## src/rtl/hack_rom_loader.sv

```systemverilog
// Byte-stream program loader for the Hack instruction ROM.
// Parses MAGIC, LEN_HI, LEN_LO, N words (high byte first) and an XOR checksum.
// Words are written to ROM addresses 0..N-1. The CPU is held in reset until a
// frame has been loaded and its checksum matches.
module hack_rom_loader #(
    parameter int          ADDR_W = 15,
    parameter logic [7:0]  MAGIC  = 8'hA5
) (
    input  logic              clk,
    input  logic              reset,
    input  logic [7:0]        rx_data,
    input  logic              rx_valid,
    output logic              rx_ready,
    output logic              rom_we,
    output logic [ADDR_W-1:0] rom_addr,
    output logic [15:0]       rom_wdata,
    output logic              cpu_reset,
    output logic              busy,
    output logic              done,
    output logic              err
);

    typedef enum logic [3:0] {
        S_IDLE,
        S_LEN_HI,
        S_LEN_LO,
        S_DATA_HI,
        S_DATA_LO,
        S_WRITE,
        S_CHECK,
        S_DONE,
        S_ERROR
    } state_t;

    // Largest legal word count; N is compared against it at full width.
    localparam logic [31:0] CAPACITY = 32'd1 << ADDR_W;

    state_t              state_q, state_d;
    logic [15:0]         len_q, len_d;
    logic [ADDR_W:0]     cnt_q, cnt_d;
    logic [7:0]          chk_q, chk_d;
    logic [7:0]          hi_q, hi_d;
    logic                rx_ready_q, rx_ready_d;
    logic                rom_we_q, rom_we_d;
    logic [ADDR_W-1:0]   rom_addr_q, rom_addr_d;
    logic [15:0]         rom_wdata_q, rom_wdata_d;
    logic                cpu_reset_q, cpu_reset_d;
    logic                busy_q, busy_d;
    logic                done_q, done_d;
    logic                err_q, err_d;

    logic                accept;
    logic [15:0]         len_new;
    logic [ADDR_W:0]     cnt_inc;

    assign accept  = rx_valid && rx_ready_q;
    assign len_new = {len_q[15:8], rx_data};
    // Counter is one bit wider than the address so N == 2^ADDR_W is reachable.
    assign cnt_inc = cnt_q + 1'b1;

    // State register and registered outputs.
    always_ff @(posedge clk) begin
        if (reset) begin
            state_q     <= S_IDLE;
            len_q       <= '0;
            cnt_q       <= '0;
            chk_q       <= '0;
            hi_q        <= '0;
            rx_ready_q  <= 1'b0;
            rom_we_q    <= 1'b0;
            rom_addr_q  <= '0;
            rom_wdata_q <= '0;
            cpu_reset_q <= 1'b1;
            busy_q      <= 1'b0;
            done_q      <= 1'b0;
            err_q       <= 1'b0;
        end else begin
            state_q     <= state_d;
            len_q       <= len_d;
            cnt_q       <= cnt_d;
            chk_q       <= chk_d;
            hi_q        <= hi_d;
            rx_ready_q  <= rx_ready_d;
            rom_we_q    <= rom_we_d;
            rom_addr_q  <= rom_addr_d;
            rom_wdata_q <= rom_wdata_d;
            cpu_reset_q <= cpu_reset_d;
            busy_q      <= busy_d;
            done_q      <= done_d;
            err_q       <= err_d;
        end
    end

    // Frame parser: next state and next output values, advancing only on accepted bytes.
    always_comb begin
        state_d     = state_q;
        len_d       = len_q;
        cnt_d       = cnt_q;
        chk_d       = chk_q;
        hi_d        = hi_q;
        rom_we_d    = 1'b0;
        rom_addr_d  = rom_addr_q;
        rom_wdata_d = rom_wdata_q;
        cpu_reset_d = cpu_reset_q;
        busy_d      = busy_q;
        done_d      = done_q;
        err_d       = err_q;

        case (state_q)
            // Idle, done and error all hunt for MAGIC; anything else is dropped.
            S_IDLE, S_DONE, S_ERROR: begin
                if (accept && rx_data == MAGIC) begin
                    state_d     = S_LEN_HI;
                    busy_d      = 1'b1;
                    done_d      = 1'b0;
                    err_d       = 1'b0;
                    cpu_reset_d = 1'b1;
                    chk_d       = '0;
                    cnt_d       = '0;
                end
            end
            S_LEN_HI: begin
                if (accept) begin
                    len_d   = {rx_data, len_q[7:0]};
                    state_d = S_LEN_LO;
                end
            end
            S_LEN_LO: begin
                if (accept) begin
                    len_d = len_new;
                    if ({16'd0, len_new} > CAPACITY) begin
                        state_d = S_ERROR;
                        busy_d  = 1'b0;
                        err_d   = 1'b1;
                    end else if (len_new == 16'd0) begin
                        state_d = S_CHECK;
                    end else begin
                        state_d = S_DATA_HI;
                    end
                end
            end
            S_DATA_HI: begin
                if (accept) begin
                    hi_d    = rx_data;
                    chk_d   = chk_q ^ rx_data;
                    state_d = S_DATA_LO;
                end
            end
            // The ROM write is staged here so the strobe appears during WRITE.
            S_DATA_LO: begin
                if (accept) begin
                    chk_d       = chk_q ^ rx_data;
                    rom_we_d    = 1'b1;
                    rom_addr_d  = cnt_q[ADDR_W-1:0];
                    rom_wdata_d = {hi_q, rx_data};
                    state_d     = S_WRITE;
                end
            end
            S_WRITE: begin
                cnt_d = cnt_inc;
                if (32'(cnt_inc) == {16'd0, len_q}) begin
                    state_d = S_CHECK;
                end else begin
                    state_d = S_DATA_HI;
                end
            end
            S_CHECK: begin
                if (accept) begin
                    busy_d = 1'b0;
                    if (rx_data == chk_q) begin
                        state_d     = S_DONE;
                        done_d      = 1'b1;
                        cpu_reset_d = 1'b0;
                    end else begin
                        state_d = S_ERROR;
                        err_d   = 1'b1;
                    end
                end
            end
            default: begin
                state_d = S_IDLE;
            end
        endcase
    end

    // Ready is dropped only for the single write cycle.
    always_comb begin
        rx_ready_d = (state_d != S_WRITE);
    end

    assign rx_ready  = rx_ready_q;
    assign rom_we    = rom_we_q;
    assign rom_addr  = rom_addr_q;
    assign rom_wdata = rom_wdata_q;
    assign cpu_reset = cpu_reset_q;
    assign busy      = busy_q;
    assign done      = done_q;
    assign err       = err_q;

endmodule
```

## config.mk

```make
export PLATFORM = asap7
export DESIGN_NAME = hack_rom_loader
export DESIGN_NICKNAME = d
export VERILOG_FILES = /design/src/rtl/hack_rom_loader.sv
export SDC_FILE = /design/constraint.sdc
export NUM_CORES = 1
export LEC_CHECK = 0
export ABC_AREA = 1
export BUFFER_PORTS_ARGS = -buffer_cell BUFx2_ASAP7_75t_R
export CAP_MARGIN = 20
export CORE_ASPECT_RATIO = 0.8
export CORE_MARGIN = 1.5
export CORE_UTILIZATION = 51
export CORNER = WC
export DETAILED_ROUTE_END_ITERATION = 6
export PLACE_DENSITY_LB_ADDON = 0.08
export SYNTH_ARGS = -nofsm -noshare
export SYNTH_HDL_FRONTEND = slang
export SYNTH_SLANG_ARGS = --single-unit
```

## constraint.sdc

```tcl
# times in ps, capacitances in fF
create_clock -name clk -period 1025 [get_ports clk]
set_clock_uncertainty 10 [all_clocks]
set_input_delay 51.25 -clock clk [delete_from_list [all_inputs] [get_ports clk]]
set_output_delay 51.25 -clock clk [all_outputs]
set_load 3 [all_outputs]
```

== After elaboration in Yosys (flattened, before gate mapping) ==
Cells that the tools add are included.

* Shifts and indexed selects: 0
* Divide/modulo/power cells: 0
* Bitwise logic cells: 4
* $lt $le $gt $ge: 1
* Reductions and logical operators: 20
* Multipliers: 0
* Equal/unequal tests: 19
* Muxes and demuxes: 37
* $add $sub $neg: 1

{| class="wikitable"
|+ Operators by type and width
! kind !! number
|-
| $pmux W16 S2 || 2
|-
| $mux W16 || 2
|-
| $mux W4 || 8
|-
| $pmux W4 S7 || 1
|-
| $mux W8 || 3
|-
| $add A16 B1 Y16 const B || 1
|-
| $eq A16 B16 Y1 || 1
|-
| $eq A4 B3 Y1 const B || 4
|-
| $gt A16 B16 Y1 const B || 1
|-
| $logic_not A16 Y1 || 1
|-
| $pmux W8 S2 || 1
|-
| $mux W1 || 14
|-
| $ne A2 B2 Y1 const B || 6
|-
| $reduce_and A3 Y1 || 3
|-
| $eq A4 B2 Y1 const B || 2
|-
| $eq A8 B8 Y1 || 1
|-
| $eq A8 B8 Y1 const B || 1
|-
| $xor A8 B8 Y8 || 1
|-
| $mux W3 || 2
|-
| $pmux W1 S3 || 2
|-
| $reduce_and A2 Y1 || 3
|-
| $reduce_and A6 Y1 || 1
|-
| $reduce_bool A2 Y1 || 3
|-
| $reduce_and A5 Y1 || 1
|-
| 12 further kinds || 17
|}

* Register bits: 89
* RAM bits: 0
* Logic and storage cells: 96
* Memories: 0
* Memory bits (read-only): 0
* Output and inout bits: 37
* Input bits: 11
* Bits in latches: 0

== Depth between registers and ports, before layout ==
* Depth in word-level cells: 6
* Gate-level depth with buffers: 13
* Mapped depth without buffers: 12

== Worst setup path before layout ==
OpenSTA, ideal clock, no wires.

* Path type: reg2reg
* Start point: reg cnt_q[2]
* End point: reg state_q[0]
* Setup slack: 550.7 ps
* Data required time: 985.1 ps
* Arrival time: 434.4 ps
* Path buffers: 0
* Stages on the path, launching flop included: 12
* Period minus slack after synthesis: 474.3 ps
* Path through: DFFHQNx1 -> INVx1 -> NAND2x2 -> NOR2x2 -> INVx1 -> NAND2x1 -> XOR2x2 -> NOR2x1 -> AND2x2 -> NAND2x1 -> OAI21x1 -> AOI21x1

* Cells in the longest elaborated chain, start to end: 4

{| class="wikitable"
|+ RTL lines
! element !! line !! source
|-
| from (decl) || 40 || <nowiki>logic [ADDR_W:0] cnt_q, cnt_d;</nowiki>
|-
| from (signal assigned) || 80 || <nowiki>cnt_q <= cnt_d;</nowiki>
|-
| $add A16 B1 Y16 || 59 || <nowiki>assign cnt_inc = cnt_q + 1'b1;</nowiki>
|-
| $eq A16 B16 Y1 || 161 || <nowiki>if (32'(cnt_inc) == {16'd0, len_q}) begin</nowiki>
|-
| $mux W3 || 161 ||
|-
| $pmux W4 S7 || 109 || <nowiki>case (state_q)</nowiki>
|-
| to (signal assigned) || 78 || <nowiki>state_q <= state_d;</nowiki>
|-
| to (decl) || 38 || <nowiki>state_t state_q, state_d;</nowiki>
|}

No other way between the ends.
A chain may end at the register's enable or synchronous reset.

== Worst setup path in the final report ==
* Start point: reg rx_ready_q (netlist: rx_ready)
* End point: reg chk_q[1]

* Cells in the longest elaborated chain, start to end: 4
* Elaborated cells between the ends (all ways): 5
* Classes of those cells: 2 x eq/ne; 3 x reduce/logical

{| class="wikitable"
|+ RTL lines
! element !! line !! source
|-
| from (decl) || 43 || <nowiki>logic rx_ready_q, rx_ready_d;</nowiki>
|-
| from (signal assigned) || 83 || <nowiki>rx_ready_q <= rx_ready_d;</nowiki>
|-
| $logic_and A1 B1 Y1 * || 56 || <nowiki>assign accept = rx_valid && rx_ready_q;</nowiki>
|-
| $logic_and A1 B1 Y1 || 112 || <nowiki>if (accept && rx_data == MAGIC) begin</nowiki>
|-
| $ne A2 B2 Y1 (no source line) || -- ||
|-
| $reduce_and A3 Y1 (no source line) * || -- ||
|-
| to (signal assigned) || 81 || <nowiki>chk_q <= chk_d;</nowiki>
|-
| to (decl) || 41 || <nowiki>logic [7:0] chk_q, chk_d;</nowiki>
|}

Every way passes the cells marked *; elsewhere a longest branch is shown, timed or not.

==> flow_metrics.tcl <==
set metrics [dict create \
    path_clk_slew_ps 51 \
    startpoint_type "flip-flop" \
    port_buffers 47 \
    ys_async_sr_fraction 0 \
    die_area_um2 217.1 \
    post-route-period-util 0.5957 \
    detail_route.wl_per_cell_um 2.007 \
    setup_ws_ps 414.4 \
    synth_top_area_cell "DFFHQNx1" \
    ir_worst_vdd_v 0.0009021 \
    final_core_util 0.5775 \
    cts_tree "built" \
    cp.arrival_ps 676 \
    min_from "rx_data[1]" \
    antennaDiodeCount 0 \
    r2r_slack_ps 414 \
    placed_area_um2 73.89 \
    nets 622 \
    whs_endpoint "rom_wdata[1]" \
    synthFlopType "DFFHQNx1" \
    clockRootBuffer "BUFx4" \
    crit_slowest_cell "INVx1" \
    fillers 717 \
    grt_pass1_vias 4313 \
    grt-ovfl-total 0 \
    fp.coreArea_um2 134.1 \
    die_w_um 16.10 \
    drtIter0Drc 50 \
    setup_viol 0 \
    cts_inserted_buffers 9 \
    die_y_um 13.48 \
    final_common_cell "INVx1" \
    critical_path_class "flip-flop to flip-flop" \
    grt_first_pass_wirelength_um 2193 \
    ios 48 \
    yosys-top-cells-area "DFFHQNx1, INVx1, OA21x2" \
    post-cts-setup-buffers 0 \
    tightest_slew_ps 235.6 \
    critPathMaxFanout 18 \
    crit_buf_inv 2 \
    syn_to_final_growth_pct 10.58 \
    hold_depth 3 \
    worstSetupStartpoint "rx_ready" \
    hold_violations 0 \
    fin_area_um2 77.43 \
    outcome "complete, no violations" \
    cpPeakStageDelay_ps 117 \
    htreeDepth 3 \
    ys_warn_count 1 \
    max-cap-violations 0 \
    timing.rr.end "chk_q[1]" \
    floorplan.initialDensity 0.5223 \
    drv_slew 0 \
    fin_hold_ws_ps 9.411 \
    place_ws_ps 432.1 \
    period_needed_ps 610.6 \
    drive_above_1_share 0.2938 \
    hp-class "input port to flip-flop" \
    synth_area_per_cell_um2 0.1242 \
    post-place-cells 667 \
    yosysSeqAreaShare 0.3706 \
    insertion_delay_ps 99 \
    antenna_left 0 \
    reg2reg_from "rx_ready" \
    required_ps 1090 \
    cp.depth 7 \
    tns_ps 0 \
    power_mw 0.1506 \
    cts_sinks 89 \
    ys_types 31 \
    clk_path_buf_depth 2 \
    row_count 38 \
    final_cell_mix "INVx1, DFFHQNx1, BUFx2" \
    reg2reg_depth 7 \
    ys_ff_latch 89 \
    first_pass_iters 4 \
    p_per_area_nw_per_um2 1944 \
    grt_usage 0.07864 \
    critPathTopFamily "simple AND/OR/NAND/NOR gates" \
    maxSlewHeadroom 0.2638 \
    max_freq_mhz 1638 \
    grt_max_degree 40 \
    hpwl_um 1027 \
    syn_nets 575 \
    cp-end-kind "flip-flop" \
    rsz0062_at_grt "false" \
    gp_congestion 0.5545 \
    vias_per_cell 6.877 \
    wirelength_um 1389 \
    p_leak_nw 1024 \
    drcViolationCount 0 \
    stdcell_count 692 \
    via_count 4759 \
    syn-instance-count 564 \
    crit_chain "NOR2x1 -> INVx1 -> NOR2x1 -> INVx1 -> NAND2x1 -> OR3x1 -> AOI21x1" \
    synth_top_area_share 0.3706 \
    syn_area_um2 70.03 \
]
-- worst reg2reg max path: cells and delay by family (launching register included) --
kind | cells | stage delay [ps]
flip-flops | 1 | 93
buffers and inverters | 2 | 187
AO/OA/AOI/OAI | 1 | 20
AND/OR/NAND/NOR | 4 | 276
-- cell usage after synthesis (6+ instances only) --
master and instances:
INVx1 110, DFFHQNx1 89, OA21x2 47, NOR2x1 39, AO22x1 35, NAND2x1 34, AOI21x1 28, AND2x2 26
AO21x1 22, BUFx2 19, XOR2x2 19, AND3x1 18, OAI21x1 13, OR3x1 13, AO32x1 10, NAND3x1 9
AND4x1 6, NOR3x1 6
-- worst max-delay path by stage --
stage	end	slack, ps
after detailed placement	chk_q[1]	432
after global routing	chk_q[5]	392
after floorplan	state_q[0]	551
after CTS	chk_q[1]	420
final	chk_q[1]	414
after global placement	chk_q[0]	428
-- logic make-up (layout without fill, tap and decap cells) --
| family | count (synthesis) | after routing | synth area share |
|---|---|---|---|
| DFF | 89 | 89 | 0.3706 |
| xor gates and xnor gates | 21 | 21 | 0.04830 |
| buffers and inverters | 133 | 185 | 0.09723 |
| and+or+nand+nor | 163 | 163 | 0.2311 |
| AOI/OAI and AO/OA | 158 | 158 | 0.2528 |
-- flip-flops by register name, indices dropped and copies added (netlist names) --
register and flops:
hi_q 8, err 1, cnt_q 16, busy 1
len_q 16, cpu_reset 1, chk_q 8, rom_wdata 16
done 1, state_q 4, rom_we 1, rom_addr 15
rx_ready 1
-- routing by layer --
metal	global-route usage	wire length, um	up-vias
M1	-	-	1931
M2	0.1976	646	2589
M3	0.1423	607	217
M4	0.02821	112	22
M5	0.01579	23	0
M6	0	0	0
M7	0	0	-
-- final cells by class --
cell class                 instances  area, um2  share of cell area
clock inverter                     6      1.531             0.01977
multi-input combinational        342      37.27              0.4813
sequential                        89      25.95              0.3352
timing repair buffer              58      4.228             0.05460
tap                               76      2.216             0.02862
inverter                         111      4.884             0.06308
clock buffer                      10      1.356             0.01751
-- where the power goes --
| part | total [mW] | internal [mW] | switching, mW | leakage, nW |
|---|---|---|---|---|
| registers | 0.0819 | 0.0812 | 0.000549 | 224 |
| logic | 0.0105 | 0.00393 | 0.00583 | 762 |
| clock network | 0.0581 | 0.0243 | 0.0338 | 38.6 |
-- what timing repair did --
item | in CTS | in global routing
gates resized for setup | 0 | 0
hold buffers | 8 | 1
hold endpoints to repair | 28 | 1
endpoints found under the setup margin | 0 | 0
(Power assumes the default switching activity.)
